Note: the PDK is modified. The flow below ran on IHP SG13G2 with a modified .lib file, in which the cells' delays, pin capacitances and power were randomly rescaled. The results are therefore not those of the original IHP SG13G2. The other PDK files (.lef, .gds, wire RC) are unchanged.

--- src/rtl/serial_subtractor.sv ---
// Bit-serial WIDTH-bit subtractor: {Bout,D} = A - B - Bin, one bit per clock, LSB first.
// Optional macro SUB_OVF_EN adds the registered two's-complement overflow output V.
//
// Ports:
//   clk   - rising-edge clock
//   rst   - synchronous active-high reset (overrides start)
//   start - request, sampled only while idle
//   A, B  - minuend / subtrahend, captured on the accepted start edge
//   Bin   - borrow-in, captured on the accepted start edge
//   D     - registered difference, holds last result
//   Bout  - registered final borrow-out, holds last result
//   busy  - high while an operation is in progress
//   done  - one-cycle pulse on the edge D/Bout update
//   V     - (SUB_OVF_EN only) registered signed overflow flag

module serial_subtractor #(
   parameter int WIDTH = 8
) (
   input  logic             clk,
   input  logic             rst,
   input  logic             start,
   input  logic [WIDTH-1:0] A,
   input  logic [WIDTH-1:0] B,
   input  logic             Bin,
   output logic [WIDTH-1:0] D,
   output logic             Bout,
   output logic             busy,
   output logic             done
`ifdef SUB_OVF_EN
   ,
   output logic             V
`endif
);

   localparam int CW = $clog2(WIDTH);
   localparam logic [CW-1:0] LAST = CW'(WIDTH - 1);

   typedef enum logic {
      IDLE  = 1'b0,
      SHIFT = 1'b1
   } state_t;

   state_t           state, state_n;
   logic [WIDTH-1:0] a_sr, a_n;
   logic [WIDTH-1:0] b_sr, b_n;
   logic [WIDTH-1:0] d_sr, d_n;
   logic             br, br_n;
   logic [CW-1:0]    cnt, cnt_n;
   logic [WIDTH-1:0] dout_n;
   logic             bout_n;
   logic             busy_n;
   logic             done_n;
`ifdef SUB_OVF_EN
   logic             v_n;
`endif

   // Single full-subtractor slice on the current LSBs.
   logic a_bit, b_bit, d_bit, bo;

   always_comb begin
      a_bit = a_sr[0];
      b_bit = b_sr[0];
      d_bit = a_bit ^ b_bit ^ br;
      bo    = (~a_bit & b_bit) | (~(a_bit ^ b_bit) & br);
   end

   always_comb begin
      state_n = state;
      a_n     = a_sr;
      b_n     = b_sr;
      d_n     = d_sr;
      br_n    = br;
      cnt_n   = cnt;
      dout_n  = D;
      bout_n  = Bout;
      busy_n  = busy;
      done_n  = 1'b0;
`ifdef SUB_OVF_EN
      v_n     = V;
`endif
      unique case (state)
         IDLE: begin
            if (start) begin
               a_n     = A;
               b_n     = B;
               br_n    = Bin;
               d_n     = '0;
               cnt_n   = '0;
               busy_n  = 1'b1;
               state_n = SHIFT;
            end
         end
         SHIFT: begin
            a_n   = a_sr >> 1;
            b_n   = b_sr >> 1;
            // New difference bit enters at the MSB; after WIDTH shifts
            // bit 0 of the word sits at bit 0.
            d_n   = (d_sr >> 1) | (WIDTH'(d_bit) << (WIDTH - 1));
            br_n  = bo;
            cnt_n = cnt + 1'b1;
            if (cnt == LAST) begin
               dout_n  = d_n;
               bout_n  = bo;
               done_n  = 1'b1;
               busy_n  = 1'b0;
               state_n = IDLE;
`ifdef SUB_OVF_EN
               // br is the borrow into the MSB, bo the borrow out of it.
               v_n     = br ^ bo;
`endif
            end
         end
         default: state_n = IDLE;
      endcase
   end

   always_ff @(posedge clk) begin
      if (rst) begin
         state <= IDLE;
         a_sr  <= '0;
         b_sr  <= '0;
         d_sr  <= '0;
         br    <= 1'b0;
         cnt   <= '0;
         D     <= '0;
         Bout  <= 1'b0;
         busy  <= 1'b0;
         done  <= 1'b0;
`ifdef SUB_OVF_EN
         V     <= 1'b0;
`endif
      end else begin
         state <= state_n;
         a_sr  <= a_n;
         b_sr  <= b_n;
         d_sr  <= d_n;
         br    <= br_n;
         cnt   <= cnt_n;
         D     <= dout_n;
         Bout  <= bout_n;
         busy  <= busy_n;
         done  <= done_n;
`ifdef SUB_OVF_EN
         V     <= v_n;
`endif
      end
   end

endmodule

--- config.mk ---
export PLATFORM = ihp-sg13g2
export DESIGN_NAME = serial_subtractor
export DESIGN_NICKNAME = d
export VERILOG_FILES = /design/src/rtl/serial_subtractor.sv
export SDC_FILE = /design/constraint.sdc
export NUM_CORES = 1
export LEC_CHECK = 0
export BUFFER_PORTS_ARGS = -buffer_cell sg13g2_buf_2
export CAP_MARGIN = 20
export CORE_MARGIN = 22
export CORE_UTILIZATION = 45
export CTS_CLUSTER_SIZE = 6
export DETAILED_ROUTE_END_ITERATION = 8
export LIB_FILES = /design/modified/sg13g2_stdcell_typ_1p20V_25C.lib
export PLACE_DENSITY = 0.67
export SYNTH_ARGS = -nofsm -noshare
export SYNTH_HDL_FRONTEND = slang
export SYNTH_SLANG_ARGS = --single-unit
--- constraint.sdc ---
create_clock -name clk -period 3.05 [get_ports clk]
set_clock_uncertainty 0.15 [all_clocks]
set_input_delay 0.1525 -clock clk [delete_from_list [all_inputs] [get_ports clk]]
set_output_delay 0.1525 -clock clk [all_outputs]
set_load 0.02 [all_outputs]
--- ihp-sg13g2_excerpts/config.mk ---
# From ihp-sg13g2/config.mk (excerpt)
# The design's config.mk overrides what is set with ?=.
export DONT_USE_CELLS += \
sg13g2_lgcp_1 \
sg13g2_sighold \
sg13g2_slgcp_1 \
sg13g2_dfrbp_2
export CORE_MARGIN ?= 17.5
export PLACE_DENSITY ?= 0.65
export MIN_ROUTING_LAYER    ?= Metal2
export MAX_ROUTING_LAYER    ?= Metal5
--- ihp-sg13g2_excerpts/tech.lef ---
# From ihp-sg13g2/lef/sg13g2_tech.lef (excerpt)
LAYER Metal1
  TYPE ROUTING ;
  DIRECTION HORIZONTAL ;
  PITCH 0.42 ;
  WIDTH 0.16 ;
END Metal1
LAYER Metal2
  TYPE ROUTING ;
  DIRECTION VERTICAL ;
  PITCH 0.48 ;
  WIDTH 0.20 ;
END Metal2
LAYER Metal3
  TYPE ROUTING ;
  DIRECTION HORIZONTAL ;
  PITCH 0.42 ;
  WIDTH 0.20 ;
END Metal3
LAYER Metal4
  TYPE ROUTING ;
  DIRECTION VERTICAL ;
  PITCH 0.48 ;
  WIDTH 0.20 ;
END Metal4
LAYER Metal5
  TYPE ROUTING ;
  DIRECTION HORIZONTAL ;
  PITCH 0.42 ;
  WIDTH 0.20 ;
END Metal5
# From ihp-sg13g2/lef/sg13g2_stdcell.lef (excerpt)
SITE CoreSite
  CLASS CORE ;
  SIZE 0.48 BY 3.78 ;
END CoreSite
--- ihp-sg13g2_excerpts/setRC.tcl ---
# From ihp-sg13g2/setRC.tcl (excerpt)
# Resistance in kohm and capacitance in pF, per um of wire. Final timing uses extracted values instead.
set_layer_rc -layer Metal2 -resistance 2.53519E-03 -capacitance 1.69121E-04
set_layer_rc -layer Metal3 -resistance 1.54329E-03 -capacitance 1.82832E-04
set_layer_rc -layer Metal4 -resistance 6.31424E-04 -capacitance 1.66454E-04
set_layer_rc -layer Metal5 -resistance 6.84051E-04 -capacitance 8.57431E-05
set_wire_rc -signal -resistance 2.07259E-03 -capacitance 1.73072E-04
set_wire_rc -clock -resistance 2.48603E-03 -capacitance 1.44812E-04
--- ihp-sg13g2_excerpts/modified/cells.lib ---
/* modified .lib (not the original values) */
/* An excerpt, not the whole library; the values are the modified ones that the flow read. Cells:
   for some kinds of gate, the type with the most total area after synthesis of run 1. Some cells of
   the worst setup path after layout of run 1 are included. Some of that path's arcs have their
   delay table, with only the index points near the path's slews and loads. Further tables are
   examples, with their first few index points only. Everything else is left out. */
/* /design/modified/sg13g2_stdcell_typ_1p20V_25C.lib (modified) */
library (sg13g2_stdcell_typ_1p20V_25C) {
  delay_model : table_lookup;
  capacitive_load_unit (1,pf);
  leakage_power_unit : "1pW";
  time_unit : "1ns";
  voltage_unit : "1V";
  nom_voltage : 1.2;
  power_lut_template (POWER_7x7ds1) {
    variable_1 : input_transition_time;
    variable_2 : total_output_net_capacitance;
  }
  lu_table_template (TIMING_DELAY_7x7ds1) {
    variable_1 : input_net_transition;
    variable_2 : total_output_net_capacitance;
  }
  power_lut_template (passive_POWER_7x1ds1) {
    variable_1 : input_transition_time;
  }
  cell (sg13g2_a21oi_1) {
    area : 9.072;
    cell_leakage_power : 162.557;
    pin (Y) {
      direction : "output";
      function : "!((A1*A2)+B1)";
      max_capacitance : 0.3;
      timing () {
        related_pin : "A1";
        timing_sense : negative_unate;
        timing_type : combinational;
        cell_rise (TIMING_DELAY_7x7ds1) {
          index_1 ("0.0186, 0.0966");
          index_2 ("0.001, 0.0234, 0.039");
          values ( \
            "0.0806855, 0.307369, 0.462226", \
            "0.124954, 0.363199, 0.518785" \
          );
        }
      }
    }
    pin (A1) {
      direction : "input";
      capacitance : 0.00301392;
    }
    pin (A2) {
      direction : "input";
      capacitance : 0.00304949;
    }
    pin (B1) {
      direction : "input";
      capacitance : 0.00287829;
    }
  }
  cell (sg13g2_and2_1) {
    area : 9.072;
    cell_leakage_power : 89.4465;
    pin (X) {
      direction : "output";
      function : "(A*B)";
      max_capacitance : 0.3;
      timing () {
        related_pin : "A";
        timing_sense : positive_unate;
        timing_type : combinational;
        cell_rise (TIMING_DELAY_7x7ds1) {
          index_1 ("0.0186, 0.0966");
          index_2 ("0.001, 0.0234, 0.039");
          values ( \
            "0.12265, 0.249902, 0.330752", \
            "0.182201, 0.311253, 0.391963" \
          );
        }
      }
    }
    pin (A) {
      direction : "input";
      capacitance : 0.00292394;
    }
    pin (B) {
      direction : "input";
      capacitance : 0.00291654;
    }
  }
  cell (sg13g2_buf_1) {
    area : 7.2576;
    pin (X) {
      direction : "output";
      function : "A";
      max_capacitance : 0.3;
      timing () {
        related_pin : "A";
        timing_sense : positive_unate;
        timing_type : combinational;
        cell_fall (TIMING_DELAY_7x7ds1) {
          index_1 ("0.0186, 0.0966");
          index_2 ("0.001, 0.0234, 0.039");
          values ( \
            "0.0663999, 0.135943, 0.179895", \
            "0.107706, 0.179091, 0.223127" \
          );
        }
      }
    }
    pin (A) {
      direction : "input";
      capacitance : 0.00215022;
    }
  }
  cell (sg13g2_buf_8) {
    area : 23.5872;
    cell_leakage_power : 685.763;
    pin (X) {
      direction : "output";
      function : "A";
      max_capacitance : 2.4;
    }
    pin (A) {
      direction : "input";
      capacitance : 0.00813749;
    }
  }
  cell (sg13g2_dfrbpq_1) {
    area : 48.9888;
    cell_leakage_power : 367.572;
    pin (Q) {
      direction : "output";
      function : "IQ";
      max_capacitance : 0.3;
      timing () {
        related_pin : "CLK";
        timing_sense : non_unate;
        timing_type : rising_edge;
        cell_rise (TIMING_DELAY_7x7ds1) {
          index_1 ("0.0186, 0.0966");
          index_2 ("0.001, 0.0234, 0.039");
          values ( \
            "0.304808, 0.432034, 0.5165", \
            "0.378072, 0.506419, 0.591111" \
          );
        }
      }
    }
    pin (CLK) {
      direction : "input";
      capacitance : 0.00315744;
      internal_power () {
        rise_power (passive_POWER_7x1ds1) {
          index_1 ("0.0186, 0.0966, 0.174");
          values ( \
            "0.00784323, 0.00756895, 0.0075877" \
          );
        }
      }
    }
    pin (D) {
      direction : "input";
      capacitance : 0.00161837;
    }
    pin (RESET_B) {
      direction : "input";
      capacitance : 0.00579879;
    }
    ff (IQ,IQN) {
      clear : "RESET_B'";
      clocked_on : "CLK";
      next_state : "D";
    }
  }
  cell (sg13g2_inv_1) {
    area : 5.4432;
    cell_leakage_power : 41.5821;
    pin (Y) {
      direction : "output";
      function : "!(A)";
      max_capacitance : 0.3;
      timing () {
        related_pin : "A";
        timing_sense : negative_unate;
        timing_type : combinational;
        cell_rise (TIMING_DELAY_7x7ds1) {
          index_1 ("0.0186, 0.0966, 0.174");
          index_2 ("0.001, 0.0234");
          values ( \
            "0.0341374, 0.140929", \
            "0.0661234, 0.211449", \
            "0.0821024, 0.26731" \
          );
        }
      }
    }
    pin (A) {
      direction : "input";
      capacitance : 0.0025807;
    }
  }
  cell (sg13g2_mux2_1) {
    area : 18.144;
    cell_leakage_power : 179.827;
    pin (X) {
      direction : "output";
      function : "(!S*A0)+(S*A1)";
      max_capacitance : 0.3;
      timing () {
        related_pin : "A0";
        timing_sense : positive_unate;
        timing_type : combinational;
        cell_rise (TIMING_DELAY_7x7ds1) {
          index_1 ("0.0186, 0.0966");
          index_2 ("0.001, 0.0234");
          values ( \
            "0.101091, 0.191455", \
            "0.146533, 0.237323" \
          );
        }
      }
      internal_power () {
        related_pin : "S";
        rise_power (POWER_7x7ds1) {
          index_1 ("0.0186, 0.0966");
          index_2 ("0.001, 0.0234");
          values ( \
            "0.00789679, 0.00822791", \
            "0.00781732, 0.00813166" \
          );
        }
      }
    }
    pin (A0) {
      direction : "input";
      capacitance : 0.00264152;
    }
    pin (A1) {
      direction : "input";
      capacitance : 0.00274038;
    }
    pin (S) {
      direction : "input";
      capacitance : 0.00479779;
    }
  }
  cell (sg13g2_nand2_1) {
    area : 7.2576;
    cell_leakage_power : 76.3709;
    pin (Y) {
      direction : "output";
      function : "!(A*B)";
      max_capacitance : 0.3;
      internal_power () {
        related_pin : "B";
        rise_power (POWER_7x7ds1) {
          index_1 ("0.0186, 0.0966, 0.174");
          index_2 ("0.001, 0.0234");
          values ( \
            "0.00138107, 0.00148553", \
            "0.00127306, 0.00138915", \
            "0.00135543, 0.00134549" \
          );
        }
      }
    }
    pin (A) {
      direction : "input";
      capacitance : 0.0024819;
    }
    pin (B) {
      direction : "input";
      capacitance : 0.00256118;
    }
  }
  cell (sg13g2_nand2b_1) {
    area : 9.072;
    pin (Y) {
      direction : "output";
      function : "!(!A_N*B)";
      max_capacitance : 0.3;
      timing () {
        related_pin : "A_N";
        timing_sense : positive_unate;
        timing_type : combinational;
        cell_fall (TIMING_DELAY_7x7ds1) {
          index_1 ("0.174, 0.3294");
          index_2 ("0.001, 0.0234, 0.039");
          values ( \
            "0.120582, 0.222354, 0.289801", \
            "0.149784, 0.252705, 0.32041" \
          );
        }
      }
    }
    pin (A_N) {
      direction : "input";
      capacitance : 0.00192827;
    }
    pin (B) {
      direction : "input";
      capacitance : 0.00260182;
    }
  }
  cell (sg13g2_nand4_1) {
    area : 10.8864;
    pin (Y) {
      direction : "output";
      function : "!(A*B*C*D)";
      max_capacitance : 0.3;
      timing () {
        related_pin : "D";
        timing_sense : negative_unate;
        timing_type : combinational;
        cell_fall (TIMING_DELAY_7x7ds1) {
          index_1 ("0.174, 0.3294, 0.6408");
          index_2 ("0.001, 0.0234");
          values ( \
            "0.132825, 0.329108", \
            "0.160114, 0.371716", \
            "0.197016, 0.443496" \
          );
        }
      }
    }
    pin (A) {
      direction : "input";
      capacitance : 0.00246909;
    }
    pin (B) {
      direction : "input";
      capacitance : 0.00258889;
    }
    pin (C) {
      direction : "input";
      capacitance : 0.002605;
    }
    pin (D) {
      direction : "input";
      capacitance : 0.00257943;
    }
  }
  cell (sg13g2_nor2b_1) {
    area : 9.072;
    cell_leakage_power : 87.2729;
    pin (Y) {
      direction : "output";
      function : "!(A+!B_N)";
      max_capacitance : 0.3;
      timing () {
        related_pin : "A";
        timing_sense : negative_unate;
        timing_type : combinational;
        cell_rise (TIMING_DELAY_7x7ds1) {
          index_1 ("0.0186, 0.0966, 0.174");
          index_2 ("0.001, 0.0234");
          values ( \
            "0.0395606, 0.188259", \
            "0.0652446, 0.227763", \
            "0.0790903, 0.265218" \
          );
        }
      }
    }
    pin (A) {
      direction : "input";
      capacitance : 0.00295271;
    }
    pin (B_N) {
      direction : "input";
      capacitance : 0.00228859;
    }
  }
  cell (sg13g2_o21ai_1) {
    area : 9.072;
    cell_leakage_power : 110.177;
    pin (Y) {
      direction : "output";
      function : "!((A1+A2)*B1)";
      max_capacitance : 0.3;
      timing () {
        related_pin : "A2";
        timing_sense : negative_unate;
        timing_type : combinational;
        cell_rise (TIMING_DELAY_7x7ds1) {
          index_1 ("0.0966, 0.174, 0.3294");
          index_2 ("0.001, 0.0234");
          values ( \
            "0.141515, 0.405707", \
            "0.174753, 0.46174", \
            "0.222705, 0.565902" \
          );
        }
      }
    }
    pin (A1) {
      direction : "input";
      capacitance : 0.00316926;
    }
    pin (A2) {
      direction : "input";
      capacitance : 0.00314016;
    }
    pin (B1) {
      direction : "input";
      capacitance : 0.00301705;
    }
  }
  cell (sg13g2_tiehi) {
    area : 7.2576;
    cell_leakage_power : 72.5826;
    pin (L_HI) {
      direction : "output";
      function : "1";
    }
  }
  cell (sg13g2_xnor2_1) {
    area : 14.5152;
    cell_leakage_power : 274.621;
    pin (Y) {
      direction : "output";
      function : "!(A^B)";
      max_capacitance : 0.3;
      timing () {
        related_pin : "A";
        timing_sense : non_unate;
        timing_type : combinational;
        cell_rise (TIMING_DELAY_7x7ds1) {
          index_1 ("0.0186, 0.0966");
          index_2 ("0.001, 0.0234");
          values ( \
            "0.0734347, 0.25166", \
            "0.110616, 0.295087" \
          );
        }
      }
    }
    pin (A) {
      direction : "input";
      capacitance : 0.00556557;
    }
    pin (B) {
      direction : "input";
      capacitance : 0.00503743;
    }
  }
}
The following results are with the modified .lib, not the original.
; ---- Cells and area after synthesis of run 1, for the excerpt's cell types
[synth_cells_by_type]
columns = lib_cell, count, area_um2
row1 = dfrbpq_1, 39, 1910.6
row2 = mux2_1, 15, 272.2
row3 = nand2_1, 35, 254.0
row4 = a21oi_1, 26, 235.9
row5 = buf_8, 5, 117.9
row6 = o21ai_1, 13, 117.9
row7 = inv_1, 9, 49.0
row8 = nor2b_1, 4, 36.3
row9 = and2_1, 3, 27.2
row10 = nand4_1, 2, 21.8
row11 = nand2b_1, 2, 18.1
row12 = buf_1, 2, 14.5
row13 = xnor2_1, 1, 14.5
row14 = tiehi, 1, 7.3
row15 = types not in the excerpt (11), 34, 330.2
row16 = all cells, 191, 3427.4

; ---- Worst setup path after layout of run 1, arc by arc
; Extracted parasitics: loads include the wires, and delays are computed at the effective capacitance, not at the whole load.
[layout_launch]
path_kind = reg2reg
launch_clk_at_ns = 0.2879
[layout_arcs]
columns = lib_cell, arc, edges, wire_delay_in_ns, in_slew_ns, load_cap_pF, arc_delay_ns, t_out_ns
row1 = dfrbpq_1, CLK to Q, rise to rise, 0.0000, 0.0545, 0.0257, 0.4786, 0.7664
row2 = nand4_1, D to Y, rise to fall, 0.0002, 0.2148, 0.0152, 0.2668, 1.0334
row3 = nand2b_1, A_N to Y, fall to fall, 0.0002, 0.2242, 0.0107, 0.1744, 1.2079
row4 = buf_1, A to X, fall to fall, 0.0001, 0.0859, 0.0328, 0.1993, 1.4072
row5 = o21ai_1, A2 to Y, fall to rise, 0.0004, 0.1350, 0.0044, 0.1996, 1.6073
[layout_capture]
arrival_time_ns = 1.6073
t_required_ns = 2.8896
slack_ns = 1.2823

The following results are with the modified .lib, not the original.
==> flow_summary.yaml, run 1 <==
outcome:
  status: "finished, final reports clean"
floorplanning:
  tap-cell-count: 0
  die_area_um2: 17200
  rows: 22
  coreArea_um2: 7220
  initial_core_util_pct: 47.4
  ios: 31
  dieHeight_um: 131
  die-width_um: 131
clock_network:
  cts_buffers: 9
  tritoncts: "done"
  cts.sinks: 39
  clk_pin_slew_ps: 50
  cts_buffer_depth: 2
  htreeDepth: 3
  clockRootBuffer: "buf_4"
  clk_latency_ps: 290
min_path:
  hold_path_class: "in2reg"
  hp-start: "start"
critical_path:
  crit_slowest_cell: "dfrbpq_1"
  required_ps: 2890
  crit_path_max_incr_delay_ps: 480
  endpoint_kind: "register"
  crit_path_max_fanout: 8
  path_cells: "nand4_1 > nand2b_1 > buf_1 > o21ai_1"
  setup.worst_path.class: "reg2reg"
  cp-start-kind: "register"
  arrival_ps: 1610
  crit_path_start: "state"
  r2r-start: "state"
drt:
  dr.pass1.iters: 6
  routedWlPerCell_um: 19.9
  wl_metal2_um: 3170
  postRouteAntennaNets: 0
  wl_metal4_um: 79
  drc: 0
  dr_wl_metal3_um: 2210
  routed_wl_um: 5470
  via_per_inst: 5.04
  drt_iter0_drc: 51
  vias: 1381
synthesis:
  synth_cell_type_count: 25
  synth_area_per_cell_um2: 17.9
  synth_cells: 191
  synth_area_um2: 3430
  yosysWarnings: 1
  ys_seq_area_share_pct: 55.7
  ys_seq_elements: 39
global_routing:
  grt_pass1_wl_um: 9040
  grt_max_degree: 9
  antenna_found_initial: 0
  track_usage_pct: 4.71
  grt_overflow_total: 0
  first_global_vias: 1517
pwr:
  p_leak_nw: 246
  ir_drop_mv: 1.75
  p_total_mw: 0.793
  p_per_area_nw_per_um2: 195
timing:
  setup_viol: 0
  worstMarginPinSlew_ps: 272
  fmax_ghz: 0.566
  period_needed_ps: 1770
  timing.final.hold_violations: 0
  drv_slew: 0
  rsz0062_at_grt: "false"
  post-route-period-util_pct: 58.0
  fanout_violations: 0
  slew_headroom_pct: 89.1
  setup-tns-final_ps: 0
  hold_ws_ps: 106
job:
  maxCapViolCount: 0
cells_and_area:
  nets: 295
  drive_gt1_share_pct: 16.1
  area_delta_synth_final_pct: 18.5
  antenna_cells: 0
placement:
  dp_hpwl_um: 4370
  port_buffers: 30
  gp_congestion: 0.491
[sequential cells by signal, indices dropped and copies added (netlist names)]
name and count:
D 8, a_sr 8, b_sr 8, d_sr 7, cnt 3, Bout 1
br 1, busy 1, done 1, state 1
[per-layer routing]
layer / GRT usage (%) / part of all wire, %
Metal2: 12.3 / 58
Metal3: 7.15 / 40
Metal4: 0 / 1.4
Metal5: 0 / 0
[synth_stat cells]
master,instances,area (um2)
nor2_1,2,14.5
a221oi_1,1,14.5
and2_1,3,27.2
xnor2_1,1,14.5
buf_4,2,29.0
buf_2,4,36.3
a21oi_1,26,236
a21o_1,1,12.7
nand3b_1,1,12.7
buf_8,5,118
nor2b_1,4,36.3
nand2b_1,2,18.1
nor3_1,2,18.1
nand2_1,35,254
o21ai_1,13,118
nor2_2,1,10.9
buf_1,2,14.5
tiehi,1,7.26
dfrbpq_1,39,1910
nand4_1,2,21.8
nand3_1,16,145
xor2_1,1,14.5
inv_1,9,49.0
mux2_1,15,272
inv_2,3,21.8
[area by class of cell]
| class | count | area [um2] |
|---|---|---|
| Multi-Input combinational cell | 126 | 1240 |
| Inverter | 12 | 70.8 |
| Fill cell | 423 | 3160 |
| Timing Repair Buffer | 48 | 412 |
| Tie cell | 39 | 283 |
| Clock buffer | 10 | 145 |
| Sequential cell | 39 | 1910 |
[path summary, 6_finish.rpt]
check,end,slack [ps],cells past startpoint
setup / recovery,D[0],1280,4
hold / removal,state,110,3
hold reg to reg,D[2],390,2
setup reg to reg,D[0],1280,4
[critical path, delay by kind of cell, from the launching register on]
family	cells	cell delay (ps)
simple gates	2	440
buf+inv	1	200
compound gates	1	200
flops	1	480
[repair_timing]
action,in CTS,in global routing
setup buffers,0,0
hold endpoints to repair,6,0
hold buffers,1,0
resized for setup,0,0
[cell families (layout without fill, tap and decap cells)]
group                  Yosys count  count (layout)  share of synthesized area (%)
XOR/XNOR                         2               2                          0.847
AND/OR/NAND/NOR                 68              68                           16.3
buffers and inverters           25              70                           7.83
other                            1              39                          0.212
multiplexers                    15              15                           7.94
AO/OA/AOI/OAI                   41              41                           11.1
flip-flops                      39              39                           55.7
[per-stage QoR]
step	setup WS [ps]	cell area [um2]	std cells	util (%)
6_report	1280	4060	274	56.2
5_1_grt	1120	4060	274	56.2
4_1_cts	1290	4060	274	56.2
3_5_place_dp	1330	3900	263	54.0
3_3_place_gp	1380	3900	263	54.0
2_1_floorplan	1660	3700	229	-
[cell usage in the layout (no fill, tap or decap), types with 2 or more instances in the layout]
cell / n
dfrbpq_1: 39
tiehi: 39
nand2_1: 35
buf_2: 30
a21oi_1: 26
buf_1: 17
nand3_1: 16
mux2_1: 15
o21ai_1: 13
buf_4: 10
inv_1: 9
nor2b_1: 4
inv_2: 3
and2_1: 3
nand4_1: 2
nand2b_1: 2
nor3_1: 2
nor2_1: 2
[power by group]
| group | internal, mW | switching [mW] |
|---|---|---|
| combinational | 0.0263 | 0.0369 |
| clock | 0.104 | 0.115 |
| sequential | 0.503 | 0.00709 |
| total | 0.634 | 0.159 |
(Power assumes the default switching activity.)
==> run 2, diff against run 1 <==
==> constraint.sdc (replaced) <==
create_clock -name clk -period 1.63 [get_ports clk]
set_clock_uncertainty 0.15 [all_clocks]
set_input_delay 0.0815 -clock clk [delete_from_list [all_inputs] [get_ports clk]]
set_output_delay 0.0815 -clock clk [all_outputs]
set_load 0.02 [all_outputs]
The following results are with the modified .lib, not the original.
==> run 2 against run 1 <==
Net effect: worst hold slack got worse by 81 ps; clock power increased by 92%; critical endpoint is now a_sr[2]; sequential share of layout area decreased by 0.60 points; non-clock buffer count increased by 5; flip-flop and latch count unchanged; routed wire length increased by 1.7%; worst setup slack got worse by 1200 ps; power increased by 89%.
==> flow_summary.yaml, run 2 (synthesis gave the netlist of run 1 again) <==
clock_network:
  htreeDepth: 3
  clk_latency_ps: 300
  cts_buffers: 9
  clockRootBuffer: "buf_4"
  cts.sinks: 39
  post-cts-setup-buffer-count: 0
  clk_pin_slew_ps: 60
  cts_buffer_depth: 2
  tritoncts: "done"
placement:
  gp_congestion: 0.491
  port_buffers: 30
  placed_area_um2: 3930
  dp_hpwl_um: 4310
drt:
  drt_iter0_drc: 76
  via_per_inst: 5.14
  routedWlPerCell_um: 19.9
  wl_metal2_um: 3150
  dr.pass1.iters: 4
  dr_wl_metal3_um: 2350
  routed_wl_um: 5560
  wl_metal4_um: 59
  postRouteAntennaNets: 0
  drc: 0
  vias: 1435
global_routing:
  grt_overflow_total: 0
  grt_max_degree: 9
  track_usage_pct: 4.78
  grt_pass1_wl_um: 9010
  antenna_found_initial: 0
  first_global_vias: 1504
critical_path:
  cp-start-kind: "register"
  crit_path_max_incr_delay_ps: 420
  endpoint_kind: "register"
  path_cells: "buf_1 > buf_1 > nand2_1 > a21oi_1"
  reg2reg_to: "a_sr[2]"
  r2r-start: "state"
  required_ps: 1500
  crit_path_max_fanout: 8
  reg2reg_depth: 4
  rrSetupSlack_ps: 110
  crit_top_cell: "buf_1"
  arrival_ps: 1400
  crit_slowest_cell: "dfrbpq_2"
  setup.worst_path.class: "reg2reg"
floorplanning:
  tap-cell-count: 0
  die_area_um2: 17200
  die-width_um: 131
  dieHeight_um: 131
  rows: 22
  ios: 31
  initial_core_util_pct: 47.4
  coreArea_um2: 7220
job:
  maxCapViolCount: 0
timing:
  drv_slew: 0
  setup_viol: 0
  slew_headroom_pct: 91.2
  rsz0062_at_grt: "false"
  worstMarginPinSlew_ps: 219
  fanout_violations: 0
  fmax_ghz: 0.657
  timing.final.hold_violations: 0
  period_needed_ps: 1520
  setup-tns-final_ps: 0
  post-route-period-util_pct: 93.4
cells_and_area:
  multi_input_area_um2: 1240
  layout_common_cells: "39 x tiehi, 38 x dfrbpq_1, 35 x nand2_1, 35 x buf_2, 26 x a21oi_1"
  fill_cells: 412
  finalInstanceArea_um2: 4120
  area_delta_synth_final_pct: 20.2
  antenna_cells: 0
  nets: 300
  regArea_um2: 1910
  drive_gt1_share_pct: 17.9
  layout_commonest_cell: "tiehi"
  reg_top3: "D: 8 flops, a_sr: 8 flops, b_sr: 8 flops"
pwr:
  ir_drop_mv: 4.23
  p_leak_nw: 243
  p_total_mw: 1.50
  p_per_area_nw_per_um2: 364
min_path:
  hold_path_class: "in2reg"
  hold_depth: 4
  hp-start: "B[7]"
  min_to: "b_sr[7]"
outcome:
  status: "finished, final reports clean"
run 2: cell count changes in the layout (fill, tap and decap cells not counted):
cell / before / now
dfrbpq_2: 0 / 1
dlygate4sd3_1: 1 / 2
buf_2: 30 / 35
buf_1: 17 / 16
dfrbpq_1: 39 / 38
run 2: routing by layer:
metal   share of wire [%]  vias to the layer above  global-route usage, %
Metal4                1.1                        0                      0
Metal2                 57                      610                   13.0
Metal1                  -                      810                      -
Metal5                  0                        -                      0
Metal3                 42                       15                   6.88
run 2: worst max-delay path by stage:
stage,startpoint,cells past startpoint,slack (ps),endpoint
2_1_floorplan,state,3,240,cnt[2]
3_3_place_gp,state,3,110,cnt[2]
3_5_place_dp,state,3,80,cnt[2]
4_1_cts,state,4,30,d_sr[6]
5_1_grt,state,4,5,a_sr[2]
6_report,state,4,110,a_sr[2]
run 2: per-stage QoR:
step,utilization (%),worst slack [ps],hold WS (ps),cells
after global routing,57.0,5.42,10.3,279
after global placement,54.4,106,190,267
final,57.0,107,25.0,279
after detailed placement,54.4,84.4,207,267
after CTS,56.9,33.9,15.6,279
after floorplan,-,236,128,229
run 2: power breakdown:
part / internal (mW) / switching [mW]
Sequential: 0.942 / 0.0122
Clock: 0.194 / 0.225
Combinational: 0.0520 / 0.0718
run 2: final cells by class:
| cell class | count | share of cell area [%] |
|---|---|---|
| Clock buffer | 10 | 3.52 |
| Inverter | 12 | 1.72 |
| Multi-Input combinational cell | 126 | 30.1 |
| Sequential cell | 39 | 46.4 |
| Tie cell | 39 | 6.87 |
| Timing Repair Buffer | 53 | 11.3 |
run 2: repair_timing:
item / in CTS / in global routing
hold buffers: 2 / 0
endpoints found under the hold margin: 4 / 0
resized for setup: 0 / 4
endpoints found under the setup margin: 0 / 24
run 2: worst max-delay path: cells and delay by family, from the launching register on:
| kind | cells | cell delay, ps |
|---|---|---|
| compound gates | 1 | 120 |
| buf+inv | 2 | 450 |
| flops | 1 | 420 |
| simple gates | 1 | 100 |
